$ cat src/rtl/fwd_hazard_unit.sv
// EX-stage operand forwarding selects (registered one cycle ahead from ID addresses)
// plus load-use hazard detection with a configurable bubble count and event counters.
module fwd_hazard_unit #(
    parameter int ADDR_W      = 5,
    parameter int LOAD_STALL  = 1,
    parameter int ZERO_REG_EN = 1,
    parameter int CNT_W       = 16
) (
    input  logic              clk,
    input  logic              rst_n,
    input  logic [ADDR_W-1:0] rs_id,
    input  logic [ADDR_W-1:0] rt_id,
    input  logic              rt_used_id,
    input  logic [ADDR_W-1:0] wr_addr_ex,
    input  logic              wr_en_ex,
    input  logic              mem_read_ex,
    input  logic [ADDR_W-1:0] wr_addr_mem,
    input  logic              wr_en_mem,
    input  logic              flush,
    output logic [1:0]        upper_sel,
    output logic [1:0]        lower_sel,
    output logic              stall,
    output logic [CNT_W-1:0]  fwd_count,
    output logic [CNT_W-1:0]  stall_count
);

    localparam logic [1:0] REM_LOAD = 2'(LOAD_STALL - 1);

    function automatic logic match(input logic en, input logic [ADDR_W-1:0] w,
                                   input logic [ADDR_W-1:0] a);
        return en && (w == a) && !((ZERO_REG_EN != 0) && (a == '0));
    endfunction

    logic [ADDR_W-1:0] src [2];
    logic [1:0]        src_used;
    logic [1:0]        ex_hit;
    logic [1:0]        mem_hit;
    logic [1:0]        sel_next [2];
    logic [1:0]        sel_reg  [2];
    logic [1:0]        rem_reg;
    logic [1:0]        rem_next;
    logic              det;
    logic              any_fwd;
    logic [CNT_W-1:0]  fwd_count_reg;
    logic [CNT_W-1:0]  stall_count_reg;

    assign src[0]   = rs_id;
    assign src[1]   = rt_id;
    assign src_used = {rt_used_id, 1'b1};

    // Lane 0 drives the rs (upper) mux, lane 1 the rt (lower) mux.
    genvar gi;
    generate
        for (gi = 0; gi < 2; gi++) begin : g_lane
            assign ex_hit[gi]  = src_used[gi] && match(wr_en_ex, wr_addr_ex, src[gi]);
            assign mem_hit[gi] = src_used[gi] && match(wr_en_mem, wr_addr_mem, src[gi]);

            always_comb begin
                sel_next[gi] = 2'd0;
                if (flush || stall)
                    sel_next[gi] = 2'd0;
                else if (ex_hit[gi] && !mem_read_ex)
                    sel_next[gi] = 2'd2;
                else if (mem_hit[gi])
                    sel_next[gi] = 2'd1;
            end

            always_ff @(posedge clk) begin
                if (!rst_n)
                    sel_reg[gi] <= 2'd0;
                else
                    sel_reg[gi] <= sel_next[gi];
            end
        end
    endgenerate

    assign det     = (rem_reg == 2'd0) && !flush && mem_read_ex && (|ex_hit);
    // A flush squashes the dependent instruction, so it also kills any pending bubble.
    assign stall   = !flush && (det || (rem_reg != 2'd0));
    assign any_fwd = (sel_next[0] != 2'd0) || (sel_next[1] != 2'd0);

    always_comb begin
        rem_next = rem_reg;
        if (flush)
            rem_next = 2'd0;
        else if (det)
            rem_next = REM_LOAD;
        else if (rem_reg != 2'd0)
            rem_next = rem_reg - 2'd1;
    end

    always_ff @(posedge clk) begin
        if (!rst_n) begin
            rem_reg         <= 2'd0;
            fwd_count_reg   <= '0;
            stall_count_reg <= '0;
        end else begin
            rem_reg <= rem_next;
            if (any_fwd && (fwd_count_reg != '1))
                fwd_count_reg <= fwd_count_reg + 1'b1;
            if (stall && (stall_count_reg != '1))
                stall_count_reg <= stall_count_reg + 1'b1;
        end
    end

    assign upper_sel   = sel_reg[0];
    assign lower_sel   = sel_reg[1];
    assign fwd_count   = fwd_count_reg;
    assign stall_count = stall_count_reg;

endmodule

$ cat config.mk
export PLATFORM = asap7
export DESIGN_NAME = fwd_hazard_unit
export DESIGN_NICKNAME = d
export VERILOG_FILES = /design/src/rtl/fwd_hazard_unit.sv
export SDC_FILE = /design/constraint.sdc
export NUM_CORES = 1
export LEC_CHECK = 0
export ABC_CLOCK_PERIOD_IN_PS = 380
export BUFFER_PORTS_ARGS = -buffer_cell BUFx2_ASAP7_75t_R
export CAP_MARGIN = 5
export CORE_ASPECT_RATIO = 1.4
export CORE_MARGIN = 1.2
export CORE_UTILIZATION = 49
export CORNER = TC
export CTS_CLUSTER_DIAMETER = 15
export DETAILED_ROUTE_END_ITERATION = 16
export PLACE_DENSITY = 0.78
export SLEW_MARGIN = 20
export SYNTH_ARGS = -nofsm -noshare
export SYNTH_HDL_FRONTEND = slang
export SYNTH_SLANG_ARGS = --single-unit
$ cat constraint.sdc
# times in ps, capacitances in fF
create_clock -name clk -period 380 [get_ports clk]
set_input_delay 76 -clock clk [delete_from_list [all_inputs] [get_ports clk]]
set_output_delay 76 -clock clk [all_outputs]
set_load 2 [all_outputs]
==> results summary, run 1 <==
The tightest hold path in the finished design has a slack of 50.8 ps. Summed over all nets, the half-perimeter wirelength after detailed placement is 561 um. The worst path in the final design needs a cycle of 372 ps, including I/O delays and setup. Setup repair after global routing left no endpoint under its margin. For the worst setup path, the data arrival time is 296 ps.

The clock skew after layout came out at 4.68 ps. The sequential group share of total power came out at 53.3%. The number of standard cells in the layout, taps in and fillers out is 433.

The final route contains 2655 vias. The number of rows created at floorplan is 36. Routability-driven placement finished with a final weighted congestion of 0.544. The detail-routed via count per cell came out at 6.13.

The run finished with clean final reports. Dividing total power by cell area gives a power density of 5150 mW/mm^2. The mapped cell area is 34.2 um^2.

In this run the count of I/O pins placed on the die edge is 64. The floorplan core area came out at 67.7 um^2. The library cells used most frequently in the layout, excluding fill and tap cells, are 69 x BUFx2, 43 x INVx1, 38 x DFFHQNx1. The largest voltage drop on the vdd net came out at 1.75 mV. The filler cell count in the final layout came out at 384. The number of hold violations in the final report came out at 0.

Clock tree synthesis selected as its root buffer the cell BUFx2. The initial cell density of the core came out at 50.5%. After detailed routing, the average wire length per cell comes to 1.55 um. The final layout contains 387 nets. For this run, the top clock speed supported by timing is 2690 MHz. Global routing finished with a remaining overflow of 0. The netlist uses 31 different library cells. The TritonCTS clock tree is built. Setup violations remaining at the end of the flow were counted as 0. The area share of the leading cell type in the synthesized netlist is 32.4%. The number of diodes added for antenna fixing came out at 0.

The number of storage elements in the synthesis netlist came out at 38. The most frequent standard cell in the layout excluding fill and tap cells is BUFx2. The count of mapped cells out of synthesis came out at 274. The count of maximum capacitance violations came out at 0. The category of the critical setup timing path is input port to primary output. The via count of the first global-routing pass came to 2664. The maximum net fanout on the critical path came out at 5.

The average cell area after synthesis came out at 0.125 um^2. For the worst-skew pair, the clock arrives at the later sink with an insertion delay of 53 ps. The proportion of layout cells with a drive suffix above 1 is 42.4%. The first global-routing pass estimated 1.14 mm of wire. The wire length after detailed routing is 669 um. The sort of element at the end of the critical path is a primary output. The tightest min-delay check is of the input port to flop type. The static leakage came out at 41.3 nW. The fraction of power consumed by combinational cells came out at 15.4%.

The count of TritonRoute iterations in the first routing pass came out at 2. The number of max-slew violations in the final report came out at 0. The total die area came out at 116 um^2. The net switching power is 0.0530 mW. The total instance count after detailed placement came out at 422. The actual slew at the worst max-slew pin came out at 116 ps. The biggest area contributor in the post-synthesis netlist is DFFHQNx1. The H-tree generated during clock tree synthesis spans 2 levels.

The post-synthesis net count is 301. The sequential area share after synthesis came out at 32.4%. After synthesis, the cell types taking the most area are DFFHQNx1 32%, XNOR2x2 11%, AND3x1 7.7%, INVx1 5.5%, AO21x1 4.4%. In the finished design, the share of the clock period the worst path needs comes to 97.9%. The register-to-register setup slack came out at 12 ps. The internal power is 0.168 mW. In this run the remaining antenna-violating nets after routing total 0. The clock sink count is 38. The clock-pin slew of the registers on the worst-case setup and hold paths came out at 34 ps. The summed negative setup slack over all endpoints is 0 ps. The total CTS buffers is 5.

The worst setup path is launched from an input port. The starting DRC count in detailed routing is 30. The detailed-route DRC error count is 0. The overall fraction of global-route tracks in use came out at 7.38%.

The clock network accounts for 31.4% of the total power. The floorplan step set the die height to 12.3 um. The critical path data required time is 304 ps. The maximum number of buffers from clock root to sink came out at 2. The worst slew slack as a fraction of its limit is 63.8%.

For this run, the number of Yosys warnings is 1. The die width came out at 9.46 um. The port buffer count came out at 63. Before CTS, the worst setup slack after placement is -3.89 ps. The synthesis-to-layout area growth is 25.6%. The maximum number of pins on one net before global-route repair came out at 36.

The net switching share of the total power is 24.0%. The worst-case setup margin in the final layout is 7.85 ps.
-- path summary, 6_finish.rpt --
check                  startpoint         endpoint  cells after the start
setup / recovery         rs_id[3]            stall                      7
hold / removal              flush       rem_reg[0]                      3
setup reg to reg   stall_count[4]  stall_count[13]                      8
hold reg to reg   stall_count[15]  stall_count[15]                      1
-- power by group through the flow --
stage	clock network (mW)	logic [mW]	registers, mW
after global placement	0	0.0329	0.123
after detailed placement	0	0.0332	0.123
after global routing	0.0741	0.0355	0.118
final	0.0693	0.0340	0.118
after floorplan	0	0.0227	0.123
after CTS	0.0707	0.0338	0.118
-- worst max-delay path, stage by stage --
cell and delay (ps):
BUFx2 19, OR5x1 54, AND5x2 31, AO32x1 37
AOI21x1 27, NOR2x1 23, BUFx2 26
-- kinds of logic after synthesis --
kind of cell | count (synthesis) | synth area share [%]
compound gates | 44 | 13.9
xor+xnor | 27 | 12.7
buf+inv | 53 | 9.17
flops | 38 | 32.4
simple gates | 112 | 31.8
-- cells in the mapped netlist (all sizes together) --
| master | n |
|---|---|
| OR2 | 3 |
| INV | 44 |
| OR5 | 9 |
| OA211 | 9 |
| OA21 | 2 |
| NOR2 | 7 |
| OR3 | 10 |
| NOR3 | 1 |
| AO21 | 17 |
| AND5 | 6 |
| XOR2 | 4 |
| DFFHQN | 38 |
| NAND2 | 16 |
| BUF | 9 |
| NAND3 | 3 |
| XNOR2 | 23 |
| OR4 | 7 |
| AND2 | 12 |
| OAI21 | 10 |
| AO32 | 1 |
| AND3 | 31 |
| AO221 | 1 |
| AOI21 | 2 |
| AND4 | 7 |
| AOI211 | 2 |
-- stage by stage --
| stage | power [mW] | cell area [um^2] | util (%) |
|---|---|---|---|
| after floorplan | 0.146 | 34.2 | - |
| after global placement | 0.156 | 41.7 | 61.6 |
| after detailed placement | 0.156 | 41.7 | 61.6 |
| after CTS | 0.222 | 42.7 | 63.1 |
| after global routing | 0.227 | 42.9 | 63.4 |
| final | 0.221 | 42.9 | 63.4 |
-- layout make-up --
| cell class | count | area (um^2) | area share [%] |
|---|---|---|---|
| flip-flops and latches | 38 | 11.1 | 25.8 |
| multi-input cells | 183 | 20.1 | 46.9 |
| repair buffers | 88 | 6.90 | 16.1 |
| inverters | 44 | 1.94 | 4.52 |
| well taps | 72 | 2.10 | 4.89 |
| clock buffers | 8 | 0.758 | 1.77 |
-- metal layers --
metal / global-route usage (%) / wire (um)
M5: 2.12 / 24
M4: 2.73 / 53
M7: 0 / 0
M6: 0 / 0
M3: 16.9 / 356
M2: 13.8 / 235
-- what timing repair did --
item | 4_1_cts | 5_1_grt
pin swaps | 4 | 1
setup buffers | 1 | 2
gates resized for setup | 1 | 0
endpoints found under the hold margin | 0 | 0
hold buffers | 0 | 0
endpoints found under the setup margin | 1 | 1
Note: power is estimated with default switching activity, not from simulation.
==> run 2, diff against run 1 <==
ABC_CLOCK_PERIOD_IN_PS = 305   (was 380)
CORE_UTILIZATION = 31   (was 49)
PLACE_DENSITY = unset   (was 0.78)
clock period = 305 ps   (was 380 ps; I/O delays follow)
==> run 2 against run 1 <==
Against the previous run:
- the flow now finishes with violations (negative setup slack)
- cell area is 14% higher
- sequential share of layout area is 3.2 points lower
- clock skew decreased by 1.4 ps
- count of clock-buffer cells in the layout unchanged
- hold slack lost 19 ps
- die area up 44%
- via count is 6.1% higher
- power up 35%
- non-clock buffer count rose by 46
- largest cell class unchanged
- highest routed layer unchanged
==> results summary, run 2 (synthesis gave the netlist of run 1 again) <==
Outcome: finished with violations (was finished clean). The final reports fail on negative setup slack. The later-pin clock latency in the skew report is 56 ps (was 53 ps). The detail-routed via count per cell came out at 5.67 (was 6.13). The number of max-slew violations in the final report is 0 (unchanged).

The number of standard cells in the layout, taps in and fillers out was 497 (was 433). The clock tree root buffer cell is BUFx4 (was BUFx2). The synthesis-to-layout area growth is 43.5% (was 25.6%). CP Cell Sequence: OR5x1 -> OR4x1 -> OR5x1 -> AND5x1 -> OR3x2 -> BUFx6f -> XNOR2x2 -> AND2x2 (was BUFx2 -> OR5x1 -> AND5x2 -> AO32x1 -> AOI21x1 -> NOR2x1 -> BUFx2). The instance area at placement came out at 45.4 um^2 (was 41.7 um^2).

The weighted congestion reported at the end of routability-driven placement is 0.540 (was 0.544). The actual slew at the worst max-slew pin is 66.8 ps (was 116 ps). The starting DRC count in detailed routing is 50 (was 30).

The global-route track usage on M4 is 2.29% (was 2.73%). The number of hold violations in the final report came out at 0 (unchanged). The total CTS buffers is 5 (unchanged). The static leakage is 51.9 nW (was 41.3 nW). The die height is 14.8 um (was 12.3 um). The die width came out at 11.3 um (was 9.46 um). The total instance count after detailed placement came out at 468 (was 422). The TritonCTS clock tree is built (unchanged). The final core utilization is 45.9% (was 63.4%). The worst-case hold slack is 31.9 ps (was 50.8 ps). The count of pins on the block boundary is 64 (unchanged). The total half-perimeter wirelength after legalization and detailed placement is 614 um (was 561 um). The time the final worst path needs with I/O delays and setup is 353 ps. The overall fraction of global-route tracks in use came out at 5.79% (was 7.38%). The M3 usage in global routing is 12.6% (was 16.9%). Setup repair after global routing missed its margin: true (was false). The residual antenna-violating net count after detailed routing came out at 0 (unchanged).

The clock-pin slew of the registers on the worst-case setup and hold paths came out at 23 ps (was 34 ps). The overall power after layout came to 0.298 mW (was 0.221 mW). The floorplan core area came out at 107 um^2 (was 67.7 um^2). The detailed-route DRC error count is 0 (unchanged).

The maximum number of buffers from clock root to sink was 2 (unchanged). The critical path data required time came out at 352 ps (was 304 ps). The number of nets at the end of the flow came out at 433 (was 387).

The wire length of the first global-routing pass came to 1.26 mm (was 1.14 mm). The power density over the cells came out at 6080 mW/mm^2 (was 5150 mW/mm^2). The master of the slowest instance on the critical path is DFFHQNx1 (was OR5x1). The worst slack at placement came to -66.1 ps (was -3.89 ps). The wire length per cell was 1.55 um (about the same). The maximum net fanout on the critical path came out at 5 (unchanged). The clock sink count is 38 (unchanged). The proportion of layout cells with a drive suffix above 1 is 51.6% (was 42.4%).

The count of TritonRoute iterations in the first routing pass is 4 (was 2). The category of the critical setup timing path was flop to flop (was input port to primary output). The summed negative setup slack over all endpoints is -1074 ps (was 0 ps). The maximum number of pins on one net before global-route repair is 28 (was 36). The upper clock frequency limit came out at 2830 MHz.

The global-route track usage on M2 is 10.9% (was 13.8%). The final critical-path share of the clock period is 116%. The clock skew after layout came out at 3.25 ps (was 4.68 ps).

The class of the worst hold path is input port to flop (unchanged). The post-route cell area came out at 49.0 um^2 (was 42.9 um^2). Commonest cells after routing, fill and taps aside: 67 x BUFx3, 59 x BUFx2, 43 x INVx1 (was 69 x BUFx2, 43 x INVx1, 38 x DFFHQNx1). The largest voltage drop on the vdd net came out at 2.10 mV (was 1.75 mV). The initial cell density of the core came out at 32.0% (was 50.5%). The via count of the first global-routing pass came out at 2895 (was 2664).

The type of element launching the critical path is a flop (was input port). The count of vias placed by the detailed router came out at 2816 (was 2655). The number of rows created at floorplan is 45 (was 36). The cell type group with the largest total delay on the critical path is simple AND/OR/NAND/NOR gates (unchanged). The arrival time of the worst setup path came to 400 ps (was 296 ps). The count of maximum capacitance violations came out at 0 (unchanged). The busiest layer in global routing is M3 (unchanged).

The sort of element at the end of the critical path is a flop (was primary output). The number of diodes added for antenna fixing came out at 0 (unchanged). The maximum level of the CTS H-tree is 2 (unchanged). The wire length after detailed routing is 769 um (was 669 um).

The total congestion overflow is 0 (unchanged). The count of endpoints failing setup in the final report came out at 31 (was 0). The port buffer count came out at 63 (unchanged). The buffer and inverter count on the worst path was 1 (was 2). The most frequent standard cell in the layout excluding fill and tap cells is BUFx3 (was BUFx2).

The worst slew slack as a fraction of its limit came out at 79.1% (was 63.8%). The critical path's most frequent cell is OR5x1 (was BUFx2). The total die area came to 167 um^2 (was 116 um^2).

The worst-case setup margin in the final layout came out at -47.8 ps (was 7.85 ps). The delay contributed by the slowest stage of the critical path came out at 55 ps (was 54 ps).
[run 2: cell count changes in the layout (fill, tap and decap cells not counted), moves of 2 or more]
cell	delta
BUFx12f	+2
NAND2x1	-9
BUFx2	-10
BUFx6f	+5
BUFx3	+44
BUFx4	+5
NAND2x2	+9
[run 2: area by class of cell]
| type | count | area (um^2) |
|---|---|---|
| Multi-Input combinational cell | 183 | 20.9 |
| Fill cell | 570 | 57.9 |
| Clock buffer | 8 | 0.904 |
| Tap cell | 90 | 2.62 |
| Timing Repair Buffer | 134 | 11.6 |
| Inverter | 44 | 1.94 |
| Sequential cell | 38 | 11.1 |
[run 2: timing repair]
| item | 4_1_cts | 5_1_grt |
|---|---|---|
| hold buffers | 0 | 0 |
| gates cloned | 3 | 0 |
| endpoints found under the setup margin | 31 | 31 |
| pin swaps | 32 | 11 |
| setup buffers | 12 | 6 |
| gates resized for setup | 16 | 6 |
[run 2: worst paths after layout]
path,startpoint,to,slack (ps),depth (start not counted)
min reg2reg,stall_count[15],stall_count[15],59,1
max reg2reg,fwd_count[4],fwd_count[0],-48,8
max,fwd_count[4],fwd_count[0],-48,8
min,rst_n,stall_count[13],32,2
[run 2: where the power goes]
part	internal (mW)	switching [mW]
Combinational	0.0295	0.0208
Clock	0.0525	0.0481
Sequential	0.147	0.0000853
Total	0.229	0.0691
[run 2: routing by layer]
layer | wire length (um) | vias up
M5 | 26 | 0
M1 | - | 1207
M3 | 413 | 124
M2 | 271 | 1453
M7 | 0 | -
M4 | 57 | 32
M6 | 0 | 0
